<file path="src/rtl/alu_psw_commit.sv">
// ALU writeback/PSW commit stage: registers one ALU result per cycle, merges byte ops,
// applies the masked PSW flag update and counts retired instructions.
module alu_psw_commit #(
    parameter logic [15:0] PSW_RESET = 16'h0000,
    parameter int          REG_AW    = 3
) (
    input  logic              clk,
    input  logic              rst,
    input  logic              ex_valid,
    input  logic [15:0]       ex_result,
    input  logic [15:0]       ex_psw_out,
    input  logic [15:0]       ex_psw_msk,
    input  logic [REG_AW-1:0] ex_dst,
    input  logic              ex_wr_en,
    input  logic              ex_byte,
    input  logic [15:0]       ex_old_dst,
    input  logic              stall,
    input  logic              flush,
    input  logic              psw_ld_en,
    input  logic [15:0]       psw_ld_data,
    output logic              wb_valid,
    output logic              wb_we,
    output logic [REG_AW-1:0] wb_dst,
    output logic [15:0]       wb_data,
    output logic [15:0]       psw,
    output logic              carry_flag,
    output logic [15:0]       retire_cnt
);

    localparam int DATA_W = 16;

    logic acc_p0;

    function automatic logic [DATA_W-1:0] byte_merge(
        input logic              is_byte,
        input logic [DATA_W-1:0] old_val,
        input logic [DATA_W-1:0] res
    );
        return is_byte ? {old_val[DATA_W-1:8], res[7:0]} : res;
    endfunction

    function automatic logic [DATA_W-1:0] psw_apply(
        input logic [DATA_W-1:0] cur,
        input logic [DATA_W-1:0] flags,
        input logic [DATA_W-1:0] msk
    );
        return (cur & ~msk) | (flags & msk);
    endfunction

    assign acc_p0 = ex_valid & ~stall & ~flush;

    // execute -> writeback boundary
    always_ff @(posedge clk) begin
        if (rst) begin
            wb_valid   <= 1'b0;
            wb_we      <= 1'b0;
            wb_dst     <= '0;
            wb_data    <= '0;
            psw        <= PSW_RESET;
            retire_cnt <= '0;
        end else begin
            if (flush) begin
                wb_valid <= 1'b0;
                wb_we    <= 1'b0;
            end else if (!stall) begin
                wb_valid <= ex_valid;
                wb_we    <= ex_valid & ex_wr_en;
                if (ex_valid) begin
                    wb_dst     <= ex_dst;
                    wb_data    <= byte_merge(ex_byte, ex_old_dst, ex_result);
                    retire_cnt <= retire_cnt + 16'd1;
                end
            end

            // An explicit load always beats the instruction's flag update
            if (psw_ld_en)
                psw <= psw_ld_data;
            else if (acc_p0)
                psw <= psw_apply(psw, ex_psw_out, ex_psw_msk);
        end
    end

    assign carry_flag = psw[0];

endmodule

</file>
<file path="config.mk">
export PLATFORM = ihp-sg13g2
export DESIGN_NAME = alu_psw_commit
export DESIGN_NICKNAME = d
export VERILOG_FILES = /design/src/rtl/alu_psw_commit.sv
export SDC_FILE = /design/constraint.sdc
export NUM_CORES = 1
export LEC_CHECK = 0
export BUFFER_PORTS_ARGS = -buffer_cell sg13g2_buf_4
export CAP_MARGIN = 20
export CORE_MARGIN = 25
export CORE_UTILIZATION = 47
export DETAILED_ROUTE_END_ITERATION = 10
export PLACE_DENSITY = 0.82
export SLEW_MARGIN = 30
export SYNTH_ARGS = -nofsm -noshare
export SYNTH_HDL_FRONTEND = slang
export SYNTH_SLANG_ARGS = --single-unit
</file>
<file path="constraint.sdc">
create_clock -name clk -period 2.1 [get_ports clk]
set_input_delay 0.42 -clock clk [delete_from_list [all_inputs] [get_ports clk]]
set_output_delay 0.42 -clock clk [all_outputs]
set_load 0.02 [all_outputs]
</file>
==> metrics.md, run 1 <==
| Metric | Value |
|---|---|
| Die height | `roughly 150 um` |
| Design area | `~7500 um^2` |
| CP peak stage delay | `between 150 and 200 ps` |
| Cell Rows | `26` |
| Cell taking the most area after synthesis | `dfrbpq_1` |
| Placer Congestion | `around 0.6` |
| Post-placement cell area | `between 7000 and 8000 um^2` |
| Max-fanout violation count | `0` |
| Die width | `153 um` |
| Top-count cell post-synth | `dfrbpq_1` |
| Fin crit share | `0.635` |
| Tapcells | `0` |
| H-tree Lvls | `3` |
| First-pass GRT wire length | `~20,000 um` |
| Leak pwr | `between 200 and 250 nW` |
| PostCTS Resize Cnt | `0` |
| Critical Path Slowest Stage Cell | `buf_1` |
| Clock latency on the worst-skew pair | `between 200 and 250 ps` |
| Synth Area per Inst | `between 15 and 20 um^2` |
| Total Nets Final | `~600` |
| Die footprint | `~23,000 um^2` |
| DR vias | `roughly 2,600` |
| Setup bufs post-CTS | `0` |
| WL Metal4 | `around 190 um` |
| Top cell by count, worst path | `buf_1` |
| TritonCTS buffer count | `9` |
| Clk_skew | `approximately 3.7 ps` |
| CTS clk-pin slew, worst paths | `~50 ps` |
| Kind of critical path | `input pin to flop` |
| Worst Path Arrival | `between 1000 and 1500 ps` |
| WL per Instance | `between 20 and 30 um` |
| F_max | `0.750 GHz` |
| IR drop worst, VDD | `5.75 mV` |
| Power Density | `approximately 270 nW/um^2` |
| Initial Utilization | `0.497` |
| Critical path fanouts, max | `8` |
| Fin. Hold Viols | `0` |
| Post-CTS Hold Fix Bufs | `0` |
| Fin crit period | `around 1300 ps` |
| # Max-Cap Violations | `0` |
| Clk buf depth | `2` |
| Routed Metal2 length | `6560 um` |
| Final ANT Viol Nets | `0` |
| Cells after DPL | `slightly above 500` |
| CP required | `about 2200 ps` |
| Core area | `around 10,000 um^2` |
| Share of cells above drive strength 1 | `0.284` |
| Slew Limit Fails | `0` |
| Clock root buffer | `buf_4` |
| # DRC | `0` |
| Worst slew pin tran | `432 ps` |
| WL final | `13,000 um` |
| Unrepaired setup endpoints after global routing | `no` |
| Critical path launch point type | `input pin` |
| Synth top area share | `0.520` |
| Worst min-delay path class | `flop to flop` |
| Total Neg Setup Slack | `0 ps` |
| Register bit count reported by yosys | `53` |
| DR WL Metal3 | `~6300 um` |
| Clock sinks | `between 50 and 60` |
| Antenna diodes | `0` |
| Synth warn | `1` |
| GRT Util Overall | `0.0766` |
| Fill cell instance count of the final layout | `between 400 and 500` |
| Final std cells w/o fill | `517` |
| Pin count of the biggest net entering global routing | `9` |
| Initial drt markers | `around 130` |
| Main area contributors after synthesis | `dfrbpq_1 52%, mux2_1 8.7%, a21oi_1 6.7%` |
| Status | `complete, no violations` |
| Area delta synth->final | `50.7%` |
| Syn Inst Count | `approximately 310` |
| Setup violations, final | `0` |
| Vias in the first global route | `between 2,000 and 3,000` |
| Initial antenna violation count | `0` |
| Port buffer count | `approximately 140` |
| Synth top cells by count | `53 x dfrbpq_1, 39 x inv_1, 37 x a21oi_1` |
| Rel. slew slack | `0.828` |
| Distinct cells, synth | `27` |
| First drt pass iteration count | `4` |
| Main synth FF type | `dfrbpq_1` |
| Vias per Instance | `around 5.0` |
| Register area share after synthesis | `0.520` |
| Grt total ovfl | `0` |
| Post-synthesis cell area | `roughly 5000 um^2` |
| Cells along the critical path | `buf_4, buf_1, inv_2, buf_1, buf_1, nand3_1, mux2_1, a21oi_1` |
| CTS tree | `built` |
| Worst setup EP type | `flop` |
| Io pins | `about 150` |
| DR top layer | `Metal4` |
| Post-DP HPWL | `around 11,000 um` |
## cell type report
class	instances	area, um^2	area share
clock buffers	9	131	0.0174
clock inverters	3	16.3	0.00217
inverters	40	220	0.0292
multi-input cells	198	2020	0.269
flip-flops and latches	53	2600	0.345
tie cells	53	385	0.0511
repair buffers	161	2160	0.287
## critical path, delay by kind of cell
kind | cells | cell delay [ps]
compound gates | 1 | 70
buf+inv | 5 | 650
mux | 1 | 160
simple gates | 1 | 140
## state kept, by name, indices dropped and copies added, names as in the netlist
register	count
psw	16
retire_cnt	16
wb_data	16
wb_dst	3
wb_valid	1
wb_we	1
## placed cells by master, fill, tap and decap left out, drive strengths merged
| cell type | instances |
|---|---|
| nor2b | 1 |
| mux2 | 24 |
| nand4 | 5 |
| nand2 | 27 |
| and4 | 1 |
| nand3 | 20 |
| nor2 | 24 |
| nand2b | 2 |
| nand3b | 3 |
| o21ai | 24 |
| a21o | 1 |
| a22oi | 1 |
| nor3 | 11 |
| a21oi | 37 |
| or4 | 2 |
| dfrbpq | 53 |
| tiehi | 53 |
| inv | 43 |
| xnor2 | 5 |
| or3 | 4 |
| buf | 170 |
| xor2 | 2 |
| and2 | 1 |
| nor4 | 3 |
## kinds of logic (layout without fill, tap and decap cells)
group / Yosys count / after routing / share of synthesized area
buffers and inverters: 59 / 213 / 0.0741
other: 1 / 53 / 0.00145
XOR/XNOR: 7 / 7 / 0.0203
flip-flops: 53 / 53 / 0.520
AND/OR/NAND/NOR: 104 / 104 / 0.182
multiplexers: 24 / 24 / 0.0872
AO/OA/AOI/OAI: 63 / 63 / 0.116
## worst paths after layout
kind | startpoint | to | slack [ps] | cells after the start
setup / recovery | flush | psw[14] | 770 | 8
hold / removal | wb_data[3] | wb_data[3] | 310 | 2
setup reg to reg | retire_cnt[0] | retire_cnt[9] | 800 | 5
hold reg to reg | wb_data[3] | wb_data[3] | 310 | 2
## stage by stage
| step | util | hold slack (ps) | total power, mW | setup slack, ps |
|---|---|---|---|---|
| floorplan | - | 338 | 1.54 | 866 |
| detailed placement | 0.734 | 298 | 1.70 | 539 |
| finish | 0.749 | 309 | 2.06 | 767 |
| global route | 0.749 | 288 | 2.14 | 655 |
| CTS | 0.749 | 303 | 2.07 | 787 |
| global placement | 0.734 | 289 | 1.70 | 565 |
## report_power, final
group / switching, mW / internal [mW]
Combinational: 0.115 / 0.151
Sequential: 0.0141 / 1.40
Clock: 0.211 / 0.162
## per-layer routing
| layer | GRT usage | up-vias |
|---|---|---|
| Metal1 | - | 1438 |
| Metal5 | 0 | - |
| Metal2 | 0.185 | 1114 |
| Metal4 | 0 | 0 |
| Metal3 | 0.128 | 28 |
Note: power is estimated with default switching activity, not from simulation.
==> inputs of run 2 (changes only) <==
==> constraint.sdc (replaced) <==
create_clock -name clk -period 1.35 [get_ports clk]
set_input_delay 0.27 -clock clk [delete_from_list [all_inputs] [get_ports clk]]
set_output_delay 0.27 -clock clk [all_outputs]
set_load 0.02 [all_outputs]
==> run 2 against run 1 <==
Global-route usage is 0.25 points higher. Register-to-register slack lost 680 ps. Critical path depth down 3. Clock skew about the same. Critical path type is now flop to flop. Largest power group unchanged. Highest routed layer unchanged.
==> metrics.md, run 2 (same netlist as run 1, synthesis figures left out) <==
| Metric | Value |
|---|---|
| Status | `complete, no violations` |
| WL Metal4 | `219 um` |
| Power Density | `between 400 and 500 nW/um^2` |
| Area delta synth->final | `51.9%` |
| Slew Limit Fails | `0` |
| Final ANT Viol Nets | `0` |
| Initial drt markers | `~160` |
| Critical path launch point type | `flop` |
| Switching power | `approximately 540 uW` |
| Die height | `between 150 and 200 um` |
| Cell Rows | `26` |
| Cells along the critical path | `nand4_1, or4_1, buf_4, or3_1, a21oi_1` |
| # Max-Cap Violations | `0` |
| Most frequent cells in the layout | `146 x buf_4, 53 x dfrbpq_1, 53 x tiehi, 42 x inv_1, 37 x a21oi_1` |
| F_max | `0.816 GHz` |
| Pre-CTS setup slack | `just over 90 ps` |
| Total Neg Setup Slack | `0 ps` |
| Final std cells w/o fill | `roughly 520` |
| Worst min-delay path class | `input pin to flop` |
| Fin crit period | `between 1000 and 1500 ps` |
| Initial Utilization | `0.497` |
| WL per Instance | `25.7 um` |
| PostCTS Resize Cnt | `0` |
| Core area | `10,000 um^2` |
| First-pass GRT wire length | `20,500 um` |
| GRT Util Overall | `0.0791` |
| # DRC | `0` |
| Grt total ovfl | `0` |
| TritonCTS buffer count | `9` |
| Worst setup EP type | `flop` |
| CP startpoint | `retire_cnt[1]` |
| Share of cells above drive strength 1 | `0.294` |
| Io pins | `between 100 and 150` |
| R2R Setup Slk | `roughly 120 ps` |
| CTS tree | `built` |
| Critical path fanouts, max | `8` |
| CP peak stage delay | `about 300 ps` |
| Pin count of the biggest net entering global routing | `9` |
| Clock latency on the worst-skew pair | `around 230 ps` |
| CP required | `between 1000 and 1500 ps` |
| Part of the power in registers | `0.685` |
| Reg2reg start | `retire_cnt[1]` |
| Worst Hold Slack | `around 190 ps` |
| Die width | `~150 um` |
| Fin. Hold Viols | `0` |
| Combinational power share | `0.132` |
| Total Nets Final | `611` |
| Clock sinks | `53` |
| Switch share | `0.168` |
| Internal power | `2.67 mW` |
| Unrepaired setup endpoints after global routing | `no` |
| Clock root buffer | `buf_4` |
| Fin worst setup slack | `~120 ps` |
| Design area | `approximately 7600 um^2` |
| Post-DP HPWL | `11,600 um` |
| Routed Metal2 length | `about 6700 um` |
| Vias in the first global route | `2,842` |
| Clk_skew | `about 3.8 ps` |
| Tapcells | `0` |
| CTS clk-pin slew, worst paths | `50 ps` |
| Leak pwr | `between 200 and 250 nW` |
| Max-fanout violation count | `0` |
| Antenna diodes | `0` |
| Die footprint | `between 20,000 and 25,000 um^2` |
| Worst R2R Path Depth | `5` |
| Worst slew pin tran | `between 200 and 250 ps` |
| Worst Path Arrival | `~1300 ps` |
| Setup crit end | `retire_cnt[10]` |
| Fin crit share | `0.908` |
| Reg-to-reg endpoint | `retire_cnt[10]` |
| Clk buf depth | `2` |
| Post-placement cell area | `around 7400 um^2` |
| Most common cell after layout, fill and taps aside | `buf_4` |
| Setup violations, final | `0` |
| Kind of critical path | `flop to flop` |
| IR drop worst, VDD | `between 5 and 6 mV` |
| H-tree Lvls | `3` |
| Post-CTS Hold Fix Bufs | `0` |
| WL final | `13,400 um` |
| DR vias | `2,651` |
| Initial antenna violation count | `0` |
| First drt pass iteration count | `4` |
| Placer Congestion | `0.608` |
| Vias per Instance | `~5.1` |
| Critical Path Slowest Stage Cell | `or4_1` |
| Top flop regs | `psw (16), retire_cnt (16), wb_data (16)` |
| Port buffer count | `~140` |
| Setup bufs post-CTS | `0` |
| Cells after DPL | `just over 500` |
| Rel. slew slack | `0.908` |
| DR WL Metal3 | `about 6400 um` |
| Clock power frac | `0.183` |
==> run 2: cell type report <==
type	count	area (um^2)
clock inverters	3	16.3
flip-flops and latches	53	2600
repair buffers	165	2220
clock buffers	9	131
multi-input cells	198	2020
tie cells	53	385
fillers	465	2460
inverters	40	220
==> run 2: worst min-delay path by stage <==
| stage | from | end | slack [ps] | cells past startpoint |
|---|---|---|---|---|
| 2_1_floorplan | wb_data[7] | wb_data[7] | 340 | 2 |
| 3_3_place_gp | wb_data[6] | wb_data[6] | 290 | 2 |
| 3_5_place_dp | wb_dst[1] | wb_dst[1] | 290 | 2 |
| 4_1_cts | flush | wb_valid | 180 | 2 |
| 5_1_grt | rst | retire_cnt[13] | 170 | 2 |
| 6_report | rst | retire_cnt[14] | 190 | 2 |
==> run 2: through the flow <==
step	utilization	power [mW]
after floorplan	-	2.40
after global placement	0.740	2.64
after detailed placement	0.740	2.65
after CTS	0.755	3.24
after global routing	0.755	3.34
final	0.755	3.21
==> run 2: power groups by stage <==
| stage | Clock, mW | Combinational [mW] | Sequential [mW] |
|---|---|---|---|
| floorplan | 0 | 0.141 | 2.26 |
| global placement | 0 | 0.413 | 2.23 |
| detailed placement | 0 | 0.422 | 2.23 |
| CTS | 0.617 | 0.424 | 2.20 |
| global route | 0.673 | 0.462 | 2.20 |
| finish | 0.588 | 0.424 | 2.20 |
==> run 2: worst max-delay path, delay by kind of cell, from the launching register on <==
kind | cells | cell delay, ps
and+or+nand+nor | 3 | 640
DFF | 1 | 240
buffers and inverters | 1 | 130
AOI/OAI and AO/OA | 1 | 80
==> run 2: per-layer routing <==
| layer | global-route usage | vias to the layer above | part of all wire |
|---|---|---|---|
| Metal5 | 0 | - | 0 |
| Metal4 | 0 | 0 | 0.016 |
| Metal3 | 0.131 | 53 | 0.48 |
| Metal2 | 0.192 | 1149 | 0.50 |
| Metal1 | - | 1449 | - |
==> inputs of run 3 (changes only) <==
--- a/config.mk
+++ b/config.mk
@@ -10,6 +10,7 @@
 export CORE_MARGIN = 25
 export CORE_UTILIZATION = 47
 export DETAILED_ROUTE_END_ITERATION = 10
+export GPL_TIMING_DRIVEN = 1
 export PLACE_DENSITY = 0.82
 export SLEW_MARGIN = 30
 export SYNTH_ARGS = -nofsm -noshare
==> constraint.sdc (replaced) <==
create_clock -name clk -period 1.4 [get_ports clk]
set_input_delay 0.28 -clock clk [delete_from_list [all_inputs] [get_ports clk]]
set_output_delay 0.28 -clock clk [all_outputs]
set_load 0.02 [all_outputs]
==> run 3 against run 2 <==
Sequential share of layout area grew 0.090 points. Highest routed layer unchanged. Global-route usage down 0.33 points. Cell area fell by 0.26%. Non-clock buffer count is 1 higher. Clock skew up 4.9 ps. First-iteration DRC count down 18%. Worst hold slack better by 7.7 ps.
==> metrics.md, run 3 (same netlist as run 1, synthesis figures left out) <==
| Metric | Value |
|---|---|
| WL final | `between 10,000 and 15,000 um` |
| # DRC | `0` |
| # Max-Cap Violations | `0` |
| Tapcells | `0` |
| Fin crit period | `between 1000 and 1500 ps` |
| Reg2reg start | `retire_cnt[1]` |
| Pin count of the biggest net entering global routing | `9` |
| Core area | `about 10,000 um^2` |
| Most common cell after layout, fill and taps aside | `buf_4` |
| Reg-to-reg endpoint | `retire_cnt[15]` |
| Total Nets Final | `~610` |
| Port buffer count | `about 140` |
| Die footprint | `23,400 um^2` |
| Most frequent cells in the layout | `145 x buf_4, 53 x dfrbpq_1, 53 x tiehi, 42 x inv_1, 37 x a21oi_1` |
| Grt total ovfl | `0` |
| Hold_sp | `flush` |
| Setup violations, final | `0` |
| F_max | `approximately 0.8 GHz` |
| First-pass GRT wire length | `roughly 20,000 um` |
| DR vias | `about 2,600` |
| Clock latency on the worst-skew pair | `230 ps` |
| Critical path fanouts, max | `8` |
| WL Metal4 | `about 240 um` |
| Fin worst setup slack | `113 ps` |
| Routed Metal2 length | `about 6500 um` |
| Worst Path Arrival | `1390 ps` |
| Fin crit share | `0.919` |
| Placer Congestion | `a little over 0.6` |
| Post-placement cell area | `around 7400 um^2` |
| Antenna diodes | `0` |
| Final ANT Viol Nets | `0` |
| Worst slew pin tran | `between 200 and 250 ps` |
| Area delta synth->final | `51.5%` |
| Clock sinks | `53` |
| First drt pass iteration count | `4` |
| Power Density | `a little over 400 nW/um^2` |
| Final core occ | `0.753` |
| Internal power | `~2.6 mW` |
| Slew Limit Fails | `0` |
| Switching power | `roughly 510 uW` |
| Share of cells above drive strength 1 | `0.285` |
| PostCTS Resize Cnt | `0` |
| Vias per Instance | `5.03` |
| Design area | `approximately 7600 um^2` |
| Clock root buffer | `buf_4` |
| Initial antenna violation count | `0` |
| GRT Util Overall | `0.0758` |
| Switch share | `0.166` |
| WL per Instance | `approximately 25 um` |
| Max-fanout violation count | `0` |
| R2R Setup Slk | `around 110 ps` |
| Rel. slew slack | `0.903` |
| Clock power frac | `0.182` |
| Worst setup EP type | `flop` |
| Initial Utilization | `0.497` |
| Post-DP HPWL | `approximately 11,000 um` |
| Fin. Hold Viols | `0` |
| Pre-CTS setup slack | `about 140 ps` |
| CTS tree | `built` |
| Fill cell instance count of the final layout | `~450` |
| Kind of critical path | `flop to flop` |
| Vias in the first global route | `roughly 2,800` |
| TritonCTS buffer count | `9` |
| Die height | `153 um` |
| Die width | `about 150 um` |
| Initial drt markers | `between 100 and 150` |
| CTS clk-pin slew, worst paths | `approximately 50 ps` |
| Clk buf depth | `2` |
| Worst min-delay path class | `input pin to flop` |
| Worst R2R Path Depth | `5` |
| Critical path launch point type | `flop` |
| Leak pwr | `between 200 and 250 nW` |
| Status | `complete, no violations` |
| Setup bufs post-CTS | `0` |
| DR WL Metal3 | `about 6300 um` |
| Cell Rows | `26` |
| Total Neg Setup Slack | `0 ps` |
| WHS Path Cells | `2` |
| Unrepaired setup endpoints after global routing | `no` |
| Part of the power in registers | `0.688` |
| Clk_skew | `8.68 ps` |
| Worst Hold Path EP | `wb_valid` |
| CP required | `approximately 1500 ps` |
| Io pins | `145` |
| Combinational power share | `0.130` |
| Top flop regs | `psw (16), retire_cnt (16), wb_data (16)` |
| IR drop worst, VDD | `roughly 5.2 mV` |
| H-tree Lvls | `3` |
| Post-CTS Hold Fix Bufs | `0` |
| Final Power | `between 3 and 4 mW` |
run 3: cell types whose count changed in the layout (fill, tap and decap cells not counted):
cell and delta:
buf_1 +5, buf_2 -2, buf_4 -1, buf_8 -1
run 3: how the worst max path moves through the flow:
stage	startpoint	endpoint	slack, ps	depth (start not counted)
after detailed placement	stall	retire_cnt[15]	140	6
after floorplan	retire_cnt[0]	retire_cnt[12]	290	5
after CTS	retire_cnt[0]	retire_cnt[15]	120	5
after global routing	retire_cnt[0]	retire_cnt[15]	40	5
final	retire_cnt[1]	retire_cnt[15]	110	5
after global placement	stall	retire_cnt[10]	150	6
run 3: stage by stage:
step           cells  hold slack, ps
3_3_place_gp     510             290
5_1_grt          522             181
3_5_place_dp     510             295
6_report         522             196
2_1_floorplan    363             338
4_1_cts          522             188
run 3: metal layers:
layer | track usage | share of wire | vias up
Metal3 | 0.128 | 0.49 | 45
Metal1 | - | - | 1448
Metal4 | 0.000770 | 0.018 | 0
Metal5 | 0 | 0 | -
Metal2 | 0.180 | 0.50 | 1134
run 3: power by group through the flow:
stage	clock network (mW)	logic, mW	registers, mW
after floorplan	0	0.136	2.18
after global placement	0	0.393	2.15
after detailed placement	0	0.401	2.15
after CTS	0.583	0.403	2.12
after global routing	0.641	0.438	2.13
final	0.563	0.401	2.13
run 3: layout make-up:
class                      instances  area (um^2)  area share
clock buffer                       9          131      0.0173
clock inverter                     3         16.3     0.00216
inverter                          40          220      0.0290
multi-input combinational        198         2020       0.267
sequential                        53         2600       0.343
tie                               53          385      0.0508
timing repair buffer             166         2200       0.290
run 3: critical path: stages, from the launching register on:
cell      delay [ps]
dfrbpq_1         250
nand4_1          200
or4_1            310
buf_2            150
or3_1            150
a21oi_1           80
